$ cat src/rtl/id_ex_stage.sv
// ID/EX pipeline register of the RV32 core: registers decoded operands/control,
// detects load-use hazards against the held instruction and inserts bubbles.
module id_ex_stage #(
    parameter int unsigned CNT_W = 16
) (
    input  logic             clk_i,
    input  logic             rst_i,
    input  logic             mem_stall_i,
    input  logic             flush_i,
    input  logic             ID_valid_i,
    input  logic [31:0]      ID_PC_i,
    input  logic [31:0]      ID_RS1data_i,
    input  logic [31:0]      ID_RS2data_i,
    input  logic [31:0]      ID_Imm_i,
    input  logic [4:0]       ID_RS1_i,
    input  logic [4:0]       ID_RS2_i,
    input  logic [4:0]       ID_RD_i,
    input  logic [9:0]       ID_funct_i,
    input  logic [6:0]       ID_ctrl_i,
    output logic             EX_valid_o,
    output logic [31:0]      EX_PC_o,
    output logic [31:0]      EX_RS1data_o,
    output logic [31:0]      EX_RS2data_o,
    output logic [31:0]      EX_Imm_o,
    output logic [4:0]       EX_RS1_o,
    output logic [4:0]       EX_RS2_o,
    output logic [4:0]       EX_RD_o,
    output logic [9:0]       EX_funct_o,
    output logic [6:0]       EX_ctrl_o,
    output logic             stall_o,
    output logic [CNT_W-1:0] bubble_cnt_o
);

    typedef enum logic [1:0] {
        ACT_HOLD,
        ACT_FLUSH,
        ACT_HAZARD,
        ACT_LOAD
    } action_e;

    action_e          action;
    logic             hazard;

    logic             valid_q,  valid_d;
    logic [31:0]      pc_q,     pc_d;
    logic [31:0]      rs1data_q, rs1data_d;
    logic [31:0]      rs2data_q, rs2data_d;
    logic [31:0]      imm_q,    imm_d;
    logic [4:0]       rs1_q,    rs1_d;
    logic [4:0]       rs2_q,    rs2_d;
    logic [4:0]       rd_q,     rd_d;
    logic [9:0]       funct_q,  funct_d;
    logic [6:0]       ctrl_q,   ctrl_d;
    logic [CNT_W-1:0] cnt_q,    cnt_d;

    // ctrl bit 4 is MemRead: only a real load with a non-x0 destination can cause a load-use stall
    assign hazard  = valid_q & ctrl_q[4] & (rd_q != 5'd0) & ID_valid_i &
                     ((rd_q == ID_RS1_i) | (rd_q == ID_RS2_i));
    assign stall_o = hazard & ~flush_i;

    always_comb begin
        action = ACT_LOAD;
        if (mem_stall_i)  action = ACT_HOLD;
        else if (flush_i) action = ACT_FLUSH;
        else if (hazard)  action = ACT_HAZARD;
    end

    always_comb begin
        valid_d   = valid_q;
        pc_d      = pc_q;
        rs1data_d = rs1data_q;
        rs2data_d = rs2data_q;
        imm_d     = imm_q;
        rs1_d     = rs1_q;
        rs2_d     = rs2_q;
        rd_d      = rd_q;
        funct_d   = funct_q;
        ctrl_d    = ctrl_q;
        cnt_d     = cnt_q;

        if (action != ACT_HOLD) begin
            // bubble and invalid-ID loads both clear every field, including indices
            valid_d   = 1'b0;
            pc_d      = '0;
            rs1data_d = '0;
            rs2data_d = '0;
            imm_d     = '0;
            rs1_d     = '0;
            rs2_d     = '0;
            rd_d      = '0;
            funct_d   = '0;
            ctrl_d    = '0;
            if (action == ACT_LOAD && ID_valid_i) begin
                valid_d   = 1'b1;
                pc_d      = ID_PC_i;
                rs1data_d = ID_RS1data_i;
                rs2data_d = ID_RS2data_i;
                imm_d     = ID_Imm_i;
                rs1_d     = ID_RS1_i;
                rs2_d     = ID_RS2_i;
                rd_d      = ID_RD_i;
                funct_d   = ID_funct_i;
                ctrl_d    = ID_ctrl_i;
            end
        end

        if (action == ACT_HAZARD && cnt_q != '1) begin
            cnt_d = cnt_q + CNT_W'(1);
        end
    end

    always_ff @(posedge clk_i or negedge rst_i) begin
        if (!rst_i) begin
            valid_q   <= 1'b0;
            pc_q      <= '0;
            rs1data_q <= '0;
            rs2data_q <= '0;
            imm_q     <= '0;
            rs1_q     <= '0;
            rs2_q     <= '0;
            rd_q      <= '0;
            funct_q   <= '0;
            ctrl_q    <= '0;
            cnt_q     <= '0;
        end else begin
            valid_q   <= valid_d;
            pc_q      <= pc_d;
            rs1data_q <= rs1data_d;
            rs2data_q <= rs2data_d;
            imm_q     <= imm_d;
            rs1_q     <= rs1_d;
            rs2_q     <= rs2_d;
            rd_q      <= rd_d;
            funct_q   <= funct_d;
            ctrl_q    <= ctrl_d;
            cnt_q     <= cnt_d;
        end
    end

    assign EX_valid_o   = valid_q;
    assign EX_PC_o      = pc_q;
    assign EX_RS1data_o = rs1data_q;
    assign EX_RS2data_o = rs2data_q;
    assign EX_Imm_o     = imm_q;
    assign EX_RS1_o     = rs1_q;
    assign EX_RS2_o     = rs2_q;
    assign EX_RD_o      = rd_q;
    assign EX_funct_o   = funct_q;
    assign EX_ctrl_o    = ctrl_q;
    assign bubble_cnt_o = cnt_q;

endmodule

$ cat config.mk
export PLATFORM = asap7
export DESIGN_NAME = id_ex_stage
export DESIGN_NICKNAME = d
export VERILOG_FILES = /design/src/rtl/id_ex_stage.sv
export SDC_FILE = /design/constraint.sdc
export NUM_CORES = 1
export LEC_CHECK = 0
export ABC_AREA = 0
export BUFFER_PORTS_ARGS = -buffer_cell BUFx2_ASAP7_75t_R
export CELL_PAD_IN_SITES_DETAIL_PLACEMENT = 0
export CELL_PAD_IN_SITES_GLOBAL_PLACEMENT = 1
export CORE_UTILIZATION = 39
export CORNER = BC
export DETAILED_ROUTE_END_ITERATION = 10
export PLACE_DENSITY_LB_ADDON = 0.1
export SLEW_MARGIN = 20
export SYNTH_ARGS = -nofsm -noshare
export SYNTH_HDL_FRONTEND = slang
export SYNTH_SLANG_ARGS = --single-unit
export TNS_END_PERCENT = 100
$ cat constraint.sdc
# times in ps, capacitances in fF
create_clock -name clk_i -period 280 [get_ports clk_i]
set_clock_uncertainty 20 [all_clocks]
set_input_delay 56 -clock clk_i [delete_from_list [all_inputs] [get_ports clk_i]]
set_output_delay 56 -clock clk_i [all_outputs]
set_load 10 [all_outputs]
==> out/metrics.yaml, run 1 <==
timing:
  slew_headroom: 0.560
  tightest_slew_ps: 141
  rsz0062_at_grt: "yes"
  period_needed_ps: 306
  setup_viol: 1
  fin_crit_sh: 1.09
  final_max_slew_viol_count: 0
  max_freq_mhz: 3270
  setup_slack_ps: -26.1
  hold_viol: 0
worst_hold_path:
  hold_depth: 4
  hold_path_class: "in -> reg"
  holdPathEnd: "EX_PC_o[16]$_DFFE_PN0P_"
  min_from: "ID_PC_i[16]"
power_and_ir_drop:
  ir_drop_mv: 5.26
  power_density_nw_per_um2: 11900
  leakagePower_nw: 77.4
  total_power_mw: 2.02
setup_path:
  timing.rr.end: "EX_PC_o[3]$_DFFE_PN0P_"
  reg2regPathDepth: 7
  worstReg2RegStart: "EX_RD_o[1]$_DFFE_PN0P_"
  worst_setup_path_start_kind: "register"
  criticalPathCategory: "reg -> out"
  worstPathArrival_ps: 230
  required_ps: 204
  regToRegSetupSlack_ps: 10
  crit_fanout: 4
  cp-end-kind: "primary output"
floorplan:
  chipHeight_um: 18.5
  initial_core_util: 0.398
  io_pins: 343
  coreArea_sq_um: 267
  die_area_sq_um: 342
  row_count: 60
  die_w_um: 18.5
final_layout:
  stdcell_count: 1595
  nets: 1629
  area_growth_pct: 60.2
  diodes: 0
  nFillCells: 1449
  drive_above_1_share: 0.506
  final_area_sq_um: 170
placed_design:
  preCtsSetupSlack_ps: 13.8
  place_inst: 1237
  place_area_sq_um: 140
  port_buffers: 342
  place_congestion: 0.562
  dp_hpwl_um: 2100
grt:
  grt_pass1_wl_um: 4740
  groute.usage.overall: 0.107
  grt_max_degree: 161
  grt-ovfl-total: 0
  grt_pass1_vias: 9147
synthesis:
  ys_ff_latch: 177
  yosys.area.top_type: "DFFASRHQNx1"
  synthCells: 639
  ys.flop_type: "DFFASRHQNx1"
  ys_async_sr_fraction: 1.00
  ys_seq_area_frac: 0.632
  synth_area_per_cell_sq_um: 0.166
  syn-cell-area_sq_um: 106
  synthTopCellsByArea: "DFFASRHQNx1 (63%), AO32x1 (18%), INVx1 (7.4%)"
  synth.distinct_cells: 23
  ys_warn_count: 1
  synth_top_area_frac: 0.632
drt:
  m3_length_um: 1460
  viasPerCell: 6.33
  wl_m2_um: 1080
  routed.top_layer: "M5"
  wl_per_cell_um: 1.99
  drc: 0
  routed_wl_um: 3170
  drtAntennaViolNets: 0
  firstDrtPassIters: 5
  dr_wl_m4_um: 485
  vias: 10100
  drt_iter0_markers: 265
clock_network:
  clockBufferDepth: 2
  clk_pin_slew_ps: 17
  cts.htree.levels: 4
  cts.root.buffer_cell: "BUFx4"
  cts_buffers: 17
  worstSkewPairLatency_ps: 64
  clkSinkCount: 177
  cts_tree: "built"
flow_run:
  drv_cap: 0
outcome:
  status: "complete, but fails checks"
  violations: "negative setup slack"
cells by family after synthesis:
group | synth area share
xor+xnor | 0.0365
compound gates | 0.182
simple gates | 0.0357
other cells | 0.000412
flops | 0.632
buf+inv | 0.114
per-layer routing:
layer  up-vias  GRT usage
M1        3710          -
M2        5306      0.240
M3         905      0.199
M4         176     0.0610
M5           0     0.0354
M6           0          0
M7           -          0
worst max-delay path by stage:
stage                            from      end  slack, ps  depth (start not counted)
2_1_floorplan  EX_RD_o[3]$_DFFE_PN0P_  stall_o         11                          5
3_3_place_gp              ID_RS2_i[2]  stall_o         14                          6
3_5_place_dp              ID_RS2_i[2]  stall_o         14                          6
4_1_cts        EX_RD_o[3]$_DFFE_PN0P_  stall_o        -28                          6
5_1_grt        EX_RD_o[4]$_DFFE_PN0P_  stall_o        -32                          5
6_report       EX_RD_o[1]$_DFFE_PN0P_  stall_o        -26                          5
critical path: stages, from the launching register on:
cell,delay (ps)
DFFASRHQNx1,54
XNOR2x2,28
OR5x1,36
AO21x2,23
INVx2,7
BUFx6f,16
power by group:
part | total, mW | internal [mW] | switching, mW
combinational | 0.558 | 0.215 | 0.344
sequential | 0.678 | 0.661 | 0.0166
clock | 0.787 | 0.393 | 0.394
total | 2.02 | 1.27 | 0.754
synthesized netlist by cell type, drive strengths merged (2+ instances only):
library cell,count
AO21,2
AO32,160
BUF,55
DFFASRHQN,177
INV,179
NOR2,2
OAI21,2
OR2,3
OR3,6
OR4,13
OR5,9
XNOR2,24
cell type report:
cell class | count | area, sq um | area share
Multi-Input combinational cell | 227 | 27.1 | 0.159
Tie cell | 177 | 7.74 | 0.0455
Clock inverter | 12 | 2.19 | 0.0129
Inverter | 179 | 7.84 | 0.0461
Sequential cell | 177 | 67.1 | 0.394
Clock buffer | 18 | 3.60 | 0.0212
Timing Repair Buffer | 685 | 51.1 | 0.300
Tap cell | 120 | 3.50 | 0.0206
state kept, by name, summed over array words and instances (netlist names), 7 cells and up:
register / cells
EX_RS1data_o: 32
EX_ctrl_o: 7
bubble_cnt_o: 16
EX_funct_o: 10
EX_Imm_o: 32
EX_RS2data_o: 32
EX_PC_o: 32
cells in the final DEF, fill, tap and decap left out, drive strengths merged:
cell	count
INV	186
NAND2	1
NOR2	2
AND2	1
OR3	6
OR2	3
AO22	1
OAI21	2
OR4	13
XNOR2	24
AO32	160
TIEHI	177
OA21	1
NOR3	1
AO21	2
CKINVDC	5
BUF	703
AND5	1
OR5	9
DFFASRHQN	177
stage by stage:
| stage | setup TNS (ps) | utilization | hold WS (ps) |
|---|---|---|---|
| finish | -26.1 | 0.638 | 7.29 |
| global route | -32.0 | 0.638 | 5.33 |
| floorplan | 0 | - | 19.1 |
| detailed placement | 0 | 0.525 | 24.5 |
| global placement | 0 | 0.525 | 24.9 |
| CTS | -28.4 | 0.618 | -13.7 |
what timing repair did:
item | CTS | global route
gates resized for setup | 4 | 0
hold buffers | 256 | 68
setup buffers | 3 | 0
pin swaps | 7 | 5
setup endpoints to repair | 1 | 1
endpoints found under the hold margin | 184 | 37
(Power assumes the default switching activity.)
==> run 2, diff against run 1 <==
==> constraint.sdc (replaced) <==
# times in ps, capacitances in fF
create_clock -name clk_i -period 280 [get_ports clk_i]
set_clock_uncertainty 20 [all_clocks]
set_input_delay 14 -clock clk_i [delete_from_list [all_inputs] [get_ports clk_i]]
set_output_delay 14 -clock clk_i [all_outputs]
set_load 10 [all_outputs]
==> run 2 against run 1 <==
The flow finishes with violations (negative hold slack). Worst setup slack improved by 33 ps. Fmax increased by 12%. Highest routed layer unchanged. Count of clock-buffer cells in the layout unchanged. Register-to-register slack got worse by 4 ps. Largest power group unchanged. First-iteration DRC count increased by 6.0%. Wire length increased by 12%. Global-route usage increased by 0.080 points.
==> out/metrics.yaml, run 2 (synthesis results as in run 1) <==
clock_network:
  worstSkewPairLatency_ps: 64  # about the same
  cts_buffers: 17  # unchanged
  clk_pin_slew_ps: 16  # -2 ps
  cts_tree: "built"
  cts.root.buffer_cell: "BUFx4"
  clkSinkCount: 177  # unchanged
  cts.htree.levels: 4  # unchanged
  clockBufferDepth: 2  # unchanged
timing:
  slew_headroom: 0.160  # -0.400
  hold_viol: 114  # +114
  setup_viol: 0  # -1
  tightest_slew_ps: 269  # +128 ps
  max_freq_mhz: 3660  # +12%
  hold_ws_ps: -32.3  # -39.6 ps
  fin_crit_sh: 0.977  # -0.116
  final_max_slew_viol_count: 0  # unchanged
  period_needed_ps: 274  # -32.6 ps
  setup-tns-final_ps: 0  # +26.1 ps
drt:
  drc: 0  # unchanged
  vias: 11500  # +14%
  routed_wl_um: 3570  # +12%
  firstDrtPassIters: 4  # -1
  wl_per_cell_um: 1.94  # -2.2%
  drt_iter0_markers: 281  # +6.0%
  drtAntennaViolNets: 0  # unchanged
  viasPerCell: 6.27  # -0.90%
final_layout:
  area_growth_pct: 76.1
  mostFrequentLayoutCell: "BUFx2"
  fin_util: 0.701  # +0.0633
  nFillCells: 1288  # -11%
  layout_common_cells: "BUFx2 (904), INVx1 (179), DFFASRHQNx1 (177), TIEHIx1 (177), AO32x1 (160)"
  drive_above_1_share: 0.574  # +0.0683
  diodes: 0  # unchanged
  nets: 1868  # +15%
power_and_ir_drop:
  leakagePower_nw: 87.8  # +13%
  ir_drop_mv: 7.16  # +36%
  switching_share: 0.370  # -0.00269
  power.switching_uw: 778  # +3.2%
  comb_power_share: 0.303  # +0.027
  clockPowerShare: 0.375  # -0.014
  seqPwrFrac: 0.323  # -0.012
  power_density_nw_per_um2: 11200  # -5.5%
  total_power_mw: 2.10  # +3.9%
  internal_power_mw: 1.32  # +4.4%
grt:
  groute.usage.overall: 0.108  # +0.000799
  grt_max_degree: 134  # -17%
  grt_pass1_vias: 9129  # -0.20%
  grt-ovfl-total: 0  # unchanged
  grt_pass1_wl_um: 4770  # +0.48%
setup_path:
  regToRegSetupSlack_ps: 6  # -4 ps
  worstReg2RegStart: "EX_RD_o[3]$_DFFE_PN0P_"
  timing.rr.end: "EX_RS1data_o[25]$_DFFE_PN0P_"
  cp-end-kind: "register"
  worstPathArrival_ps: 308  # +78 ps
  worst_setup_path_start_kind: "register"
  criticalPathCategory: "reg -> reg"
  reg2regPathDepth: 6  # -1
  required_ps: 315  # +111 ps
  crit_fanout: 72  # +68
floorplan:
  initial_core_util: 0.398  # unchanged
  die_w_um: 18.5  # unchanged
  coreArea_sq_um: 267  # unchanged
  io_pins: 343  # unchanged
  chipHeight_um: 18.5  # unchanged
  die_area_sq_um: 342  # unchanged
  row_count: 60  # unchanged
placed_design:
  port_buffers: 342  # unchanged
  place_congestion: 0.558  # -0.62%
  dp_hpwl_um: 2070  # -1.6%
outcome:
  violations: "negative hold slack"
  status: "complete, but fails checks"
worst_hold_path:
  holdPathEnd: "EX_PC_o[27]$_DFFE_PN0P_"
  min_from: "ID_PC_i[27]"
  hold_depth: 4  # unchanged
  hold_path_class: "in -> reg"
flow_run:
  drv_cap: 0  # unchanged
-- run 2: layer usage --
metal,up-vias,routed length (um),track usage
M2,6005,1140,0.243
M4,196,593,0.0665
M6,0,0,0
M7,-,0,0
M1,4187,-,-
M3,1118,1680,0.194
M5,0,151,0.0377
-- run 2: through the flow --
stage | cell area (sq um) | cells | setup WS (ps)
finish | 187 | 1834 | 6.48
global route | 187 | 1834 | -0.684
CTS | 164 | 1524 | 5.93
detailed placement | 140 | 1236 | 24.8
global placement | 140 | 1236 | 27.2
floorplan | 114 | 815 | 47.4
-- run 2: power groups by stage --
stage,registers [mW],clock network [mW],logic [mW]
after CTS,0.679,0.796,0.532
final,0.678,0.788,0.636
after floorplan,0.691,0,0.308
after global routing,0.680,0.821,0.656
after global placement,0.692,0,0.452
after detailed placement,0.693,0,0.453
-- run 2: what timing repair did --
item | 4_1_cts | 5_1_grt
pin swaps | 1 | 6
setup buffers | 3 | 1
hold buffers | 255 | 309
endpoints found under the hold margin | 351 | 174
setup endpoints to repair | 1 | 30
gates resized for setup | 3 | 0
-- run 2: area by class of cell --
class / instances / area [sq um] / share of cell area
repair buffers: 924 / 68.2 / 0.364
flip-flops and latches: 177 / 67.1 / 0.359
multi-input cells: 227 / 27.1 / 0.145
inverters: 179 / 7.83 / 0.0419
tie cells: 177 / 7.74 / 0.0414
clock buffers: 18 / 3.60 / 0.0193
well taps: 120 / 3.50 / 0.0187
clock inverters: 12 / 1.98 / 0.0106
-- run 2: worst max path at each step --
stage                                       from                      endpoint  slack, ps
after floorplan           EX_RD_o[3]$_DFFE_PN0P_   bubble_cnt_o[1]$_DFFE_PN0P_         47
after global placement    EX_RD_o[3]$_DFFE_PN0P_  EX_RS2data_o[25]$_DFFE_PN0P_         27
after detailed placement  EX_RD_o[3]$_DFFE_PN0P_  EX_RS2data_o[13]$_DFFE_PN0P_         25
after CTS                 EX_RD_o[1]$_DFFE_PN0P_                       stall_o          6
after global routing      EX_RD_o[4]$_DFFE_PN0P_                       stall_o       -0.7
final                     EX_RD_o[3]$_DFFE_PN0P_  EX_RS1data_o[25]$_DFFE_PN0P_          6
-- run 2: critical path, cell delays in order, from the launching register on --
cell	delay (ps)
DFFASRHQNx1	52
AND5x1	27
OR5x1	34
AO21x2	24
BUFx3	24
BUFx6f	25
AO32x1	34
==> run 3, diff against run 2 <==
--- a/config.mk
+++ b/config.mk
@@ -9,7 +9,7 @@
 export BUFFER_PORTS_ARGS = -buffer_cell BUFx2_ASAP7_75t_R
 export CELL_PAD_IN_SITES_DETAIL_PLACEMENT = 0
 export CELL_PAD_IN_SITES_GLOBAL_PLACEMENT = 1
-export CORE_UTILIZATION = 39
+export CORE_UTILIZATION = 35
 export CORNER = BC
 export DETAILED_ROUTE_END_ITERATION = 10
 export PLACE_DENSITY_LB_ADDON = 0.1
==> constraint.sdc (replaced) <==
# times in ps, capacitances in fF
create_clock -name clk_i -period 222 [get_ports clk_i]
set_clock_uncertainty 20 [all_clocks]
set_input_delay 11.1 -clock clk_i [delete_from_list [all_inputs] [get_ports clk_i]]
set_output_delay 11.1 -clock clk_i [all_outputs]
set_load 10 [all_outputs]
==> run 3 against run 2 <==
Largest power group unchanged. Sequential power up 26%. Wire length up 7.4%. Flip-flop and latch count unchanged. The run ends with negative hold slack, negative setup slack unresolved. Via count up 2.6%. Cell count up 3.2%. Register-to-register slack worse by 43 ps. Non-clock buffer count up 47. Count of clock-buffer cells in the layout up 3. Critical path type is now reg -> out. Sequential share of layout area down 1.3 points. Critical endpoint is now stall_o.
==> out/metrics.yaml, run 3 (synthesis results as in run 1) <==
setup_path:
  cp_slowest_stage_delay_ps: 52  # about the same
  crit_fanout: 4  # -94%
  worstPathArrival_ps: 238  # -70 ps
  required_ps: 191  # -124 ps
  cp-end-kind: "primary output"
  criticalPathCategory: "reg -> out"
  cp_common_cell: "BUFx6f"
  worst_setup_path_start_kind: "register"
  crit_path_cell_trace: "XNOR2x2 > OR5x1 > AO21x2 > BUFx6f > INVx3 > BUFx6f"
  slowest_stage: "DFFASRHQNx1"
final_layout:
  drive_above_1_share: 0.587  # +0.0129
  nets: 1917  # +2.6%
  area_growth_pct: 82.9
  stdcell_count: 1893  # +3.2%
  mostFrequentLayoutCell: "BUFx2"
  final_area_sq_um: 194  # +3.9%
  diodes: 0  # unchanged
  layout_common_cells: "BUFx2 (917), INVx1 (178), DFFASRHQNx1 (177), TIEHIx1 (177), AO32x1 (160)"
clock_network:
  clk_pin_slew_ps: 14  # about the same
  worstSkewPairLatency_ps: 67  # +3 ps
  clkSinkCount: 177  # unchanged
  cts_buffers: 17  # unchanged
  cts_tree: "built"
  clockBufferDepth: 2  # unchanged
  cts.root.buffer_cell: "BUFx4"
  cts.htree.levels: 4  # unchanged
timing:
  period_needed_ps: 269
  hold_viol: 119  # +4.4%
  setup_slack_ps: -47.2  # -53.7 ps
  max_freq_mhz: 3710
  fin_crit_sh: 1.21
  setup_viol: 169  # +169
  rsz0062_at_grt: "yes"
  slew_headroom: 0.436  # +0.276
  tightest_slew_ps: 180  # -88.3 ps
  final_max_slew_viol_count: 0  # unchanged
  hold_ws_ps: -47.8  # -15.6 ps
drt:
  dr_wl_m4_um: 534  # -9.9%
  viasPerCell: 6.24  # -0.58%
  routed_wl_um: 3830  # +7.4%
  firstDrtPassIters: 4  # unchanged
  drtAntennaViolNets: 0  # unchanged
  wl_m2_um: 1260  # +11%
  drc: 0  # unchanged
  drt_iter0_markers: 316  # +12%
  m3_length_um: 1850  # +10%
  wl_per_cell_um: 2.02  # +4.1%
  vias: 11800  # +2.6%
floorplan:
  die_w_um: 19.4  # +5.0%
  coreArea_sq_um: 300  # +13%
  io_pins: 343  # unchanged
  chipHeight_um: 19.4  # +5.0%
  row_count: 64  # +6.7%
  initial_core_util: 0.354  # -0.0446
  die_area_sq_um: 377  # +10%
grt:
  grt_max_degree: 105  # -22%
  grt-ovfl-total: 0  # unchanged
  grt_pass1_vias: 9265  # +1.5%
  groute.usage.overall: 0.104  # -0.00455
  grt_pass1_wl_um: 4980  # +4.5%
placed_design:
  port_buffers: 342  # unchanged
  place_area_sq_um: 142  # +1.3%
  dp_hpwl_um: 2200  # +6.1%
  place_inst: 1258  # +1.8%
  place_congestion: 0.556  # -0.41%
outcome:
  status: "complete, but fails checks"
  violations: "negative hold slack, negative setup slack"
power_and_ir_drop:
  ir_drop_mv: 5.85  # -18%
  total_power_mw: 2.74  # +30%
  power_density_nw_per_um2: 14100  # +26%
  leakagePower_nw: 101  # +15%
worst_hold_path:
  hold_path_class: "in -> reg"
flow_run:
  drv_cap: 0  # unchanged
## run 3: cell types whose count changed in the layout (fill, tap and decap cells not counted), sizes merged
cell / before / now
AO21: 2 / 3
CKINVDC: 4 / 2
INV: 187 / 188
AND2: 1 / 2
BUF: 942 / 992
## run 3: final timing paths
kind | depth (start not counted) | endpoint | slack (ps) | from
worst min register to register | 2 | EX_Imm_o[28]$_DFFE_PN0P_ | 26 | EX_Imm_o[28]$_DFFE_PN0P_
min in group asynchronous | 6 | EX_RS2data_o[10]$_DFFE_PN0P_ | 0.6 | rst_i
worst max register to register | 8 | EX_RS2data_o[25]$_DFFE_PN0P_ | -36 | EX_RD_o[0]$_DFFE_PN0P_
worst min-delay path | 3 | EX_RS2_o[4]$_DFFE_PN0P_ | -48 | ID_RS2_i[4]
worst max-delay path | 6 | stall_o | -47 | EX_RD_o[0]$_DFFE_PN0P_
max in group asynchronous | 7 | EX_Imm_o[1]$_DFFE_PN0P_ | 91 | rst_i
## run 3: power by group
group          switching (mW)  leakage (nW)  internal (mW)
sequential             0.0214          18.5          0.834
clock                   0.502          4.87          0.572
combinational           0.465          77.7          0.347
## run 3: per-layer routing
layer / up-vias / GRT usage
M4: 209 / 0.0568
M6: 0 / 0
M5: 2 / 0.0382
M7: - / 0
M1: 4292 / -
M2: 6280 / 0.233
M3: 1024 / 0.187
## run 3: worst max-delay path: cells and delay by family, from the launching register on
kind / cells / cell delay (ps)
buf+inv: 3 / 33
simple gates: 1 / 35
flops: 1 / 52
xor+xnor: 1 / 28
compound gates: 1 / 22
## run 3: repair_timing
action | CTS | global route
setup endpoints to repair | 175 | 176
cloned | 2 | 10
pin swaps | 18 | 18
resized for setup | 12 | 37
endpoints found under the hold margin | 353 | 175
setup buffers | 7 | 8
hold buffers | 261 | 316
## run 3: layout make-up
class,count,area (sq um)
inverter,179,7.86
multi-input combinational,229,27.4
tie,177,7.74
sequential,177,67.1
clock buffer,21,4.24
tap,128,3.73
timing repair buffer,971,74.8
fill,1523,106
clock inverter,11,1.47
## run 3: metrics by stage
step	utilization	setup slack, ps	setup TNS, ps
2_1_floorplan	-	-9.31	-81.7
3_3_place_gp	0.472	-17.8	-1148
3_5_place_dp	0.472	-18.8	-1502
4_1_cts	0.559	-46.0	-2468
5_1_grt	0.647	-51.9	-4544
6_report	0.647	-47.2	-4038
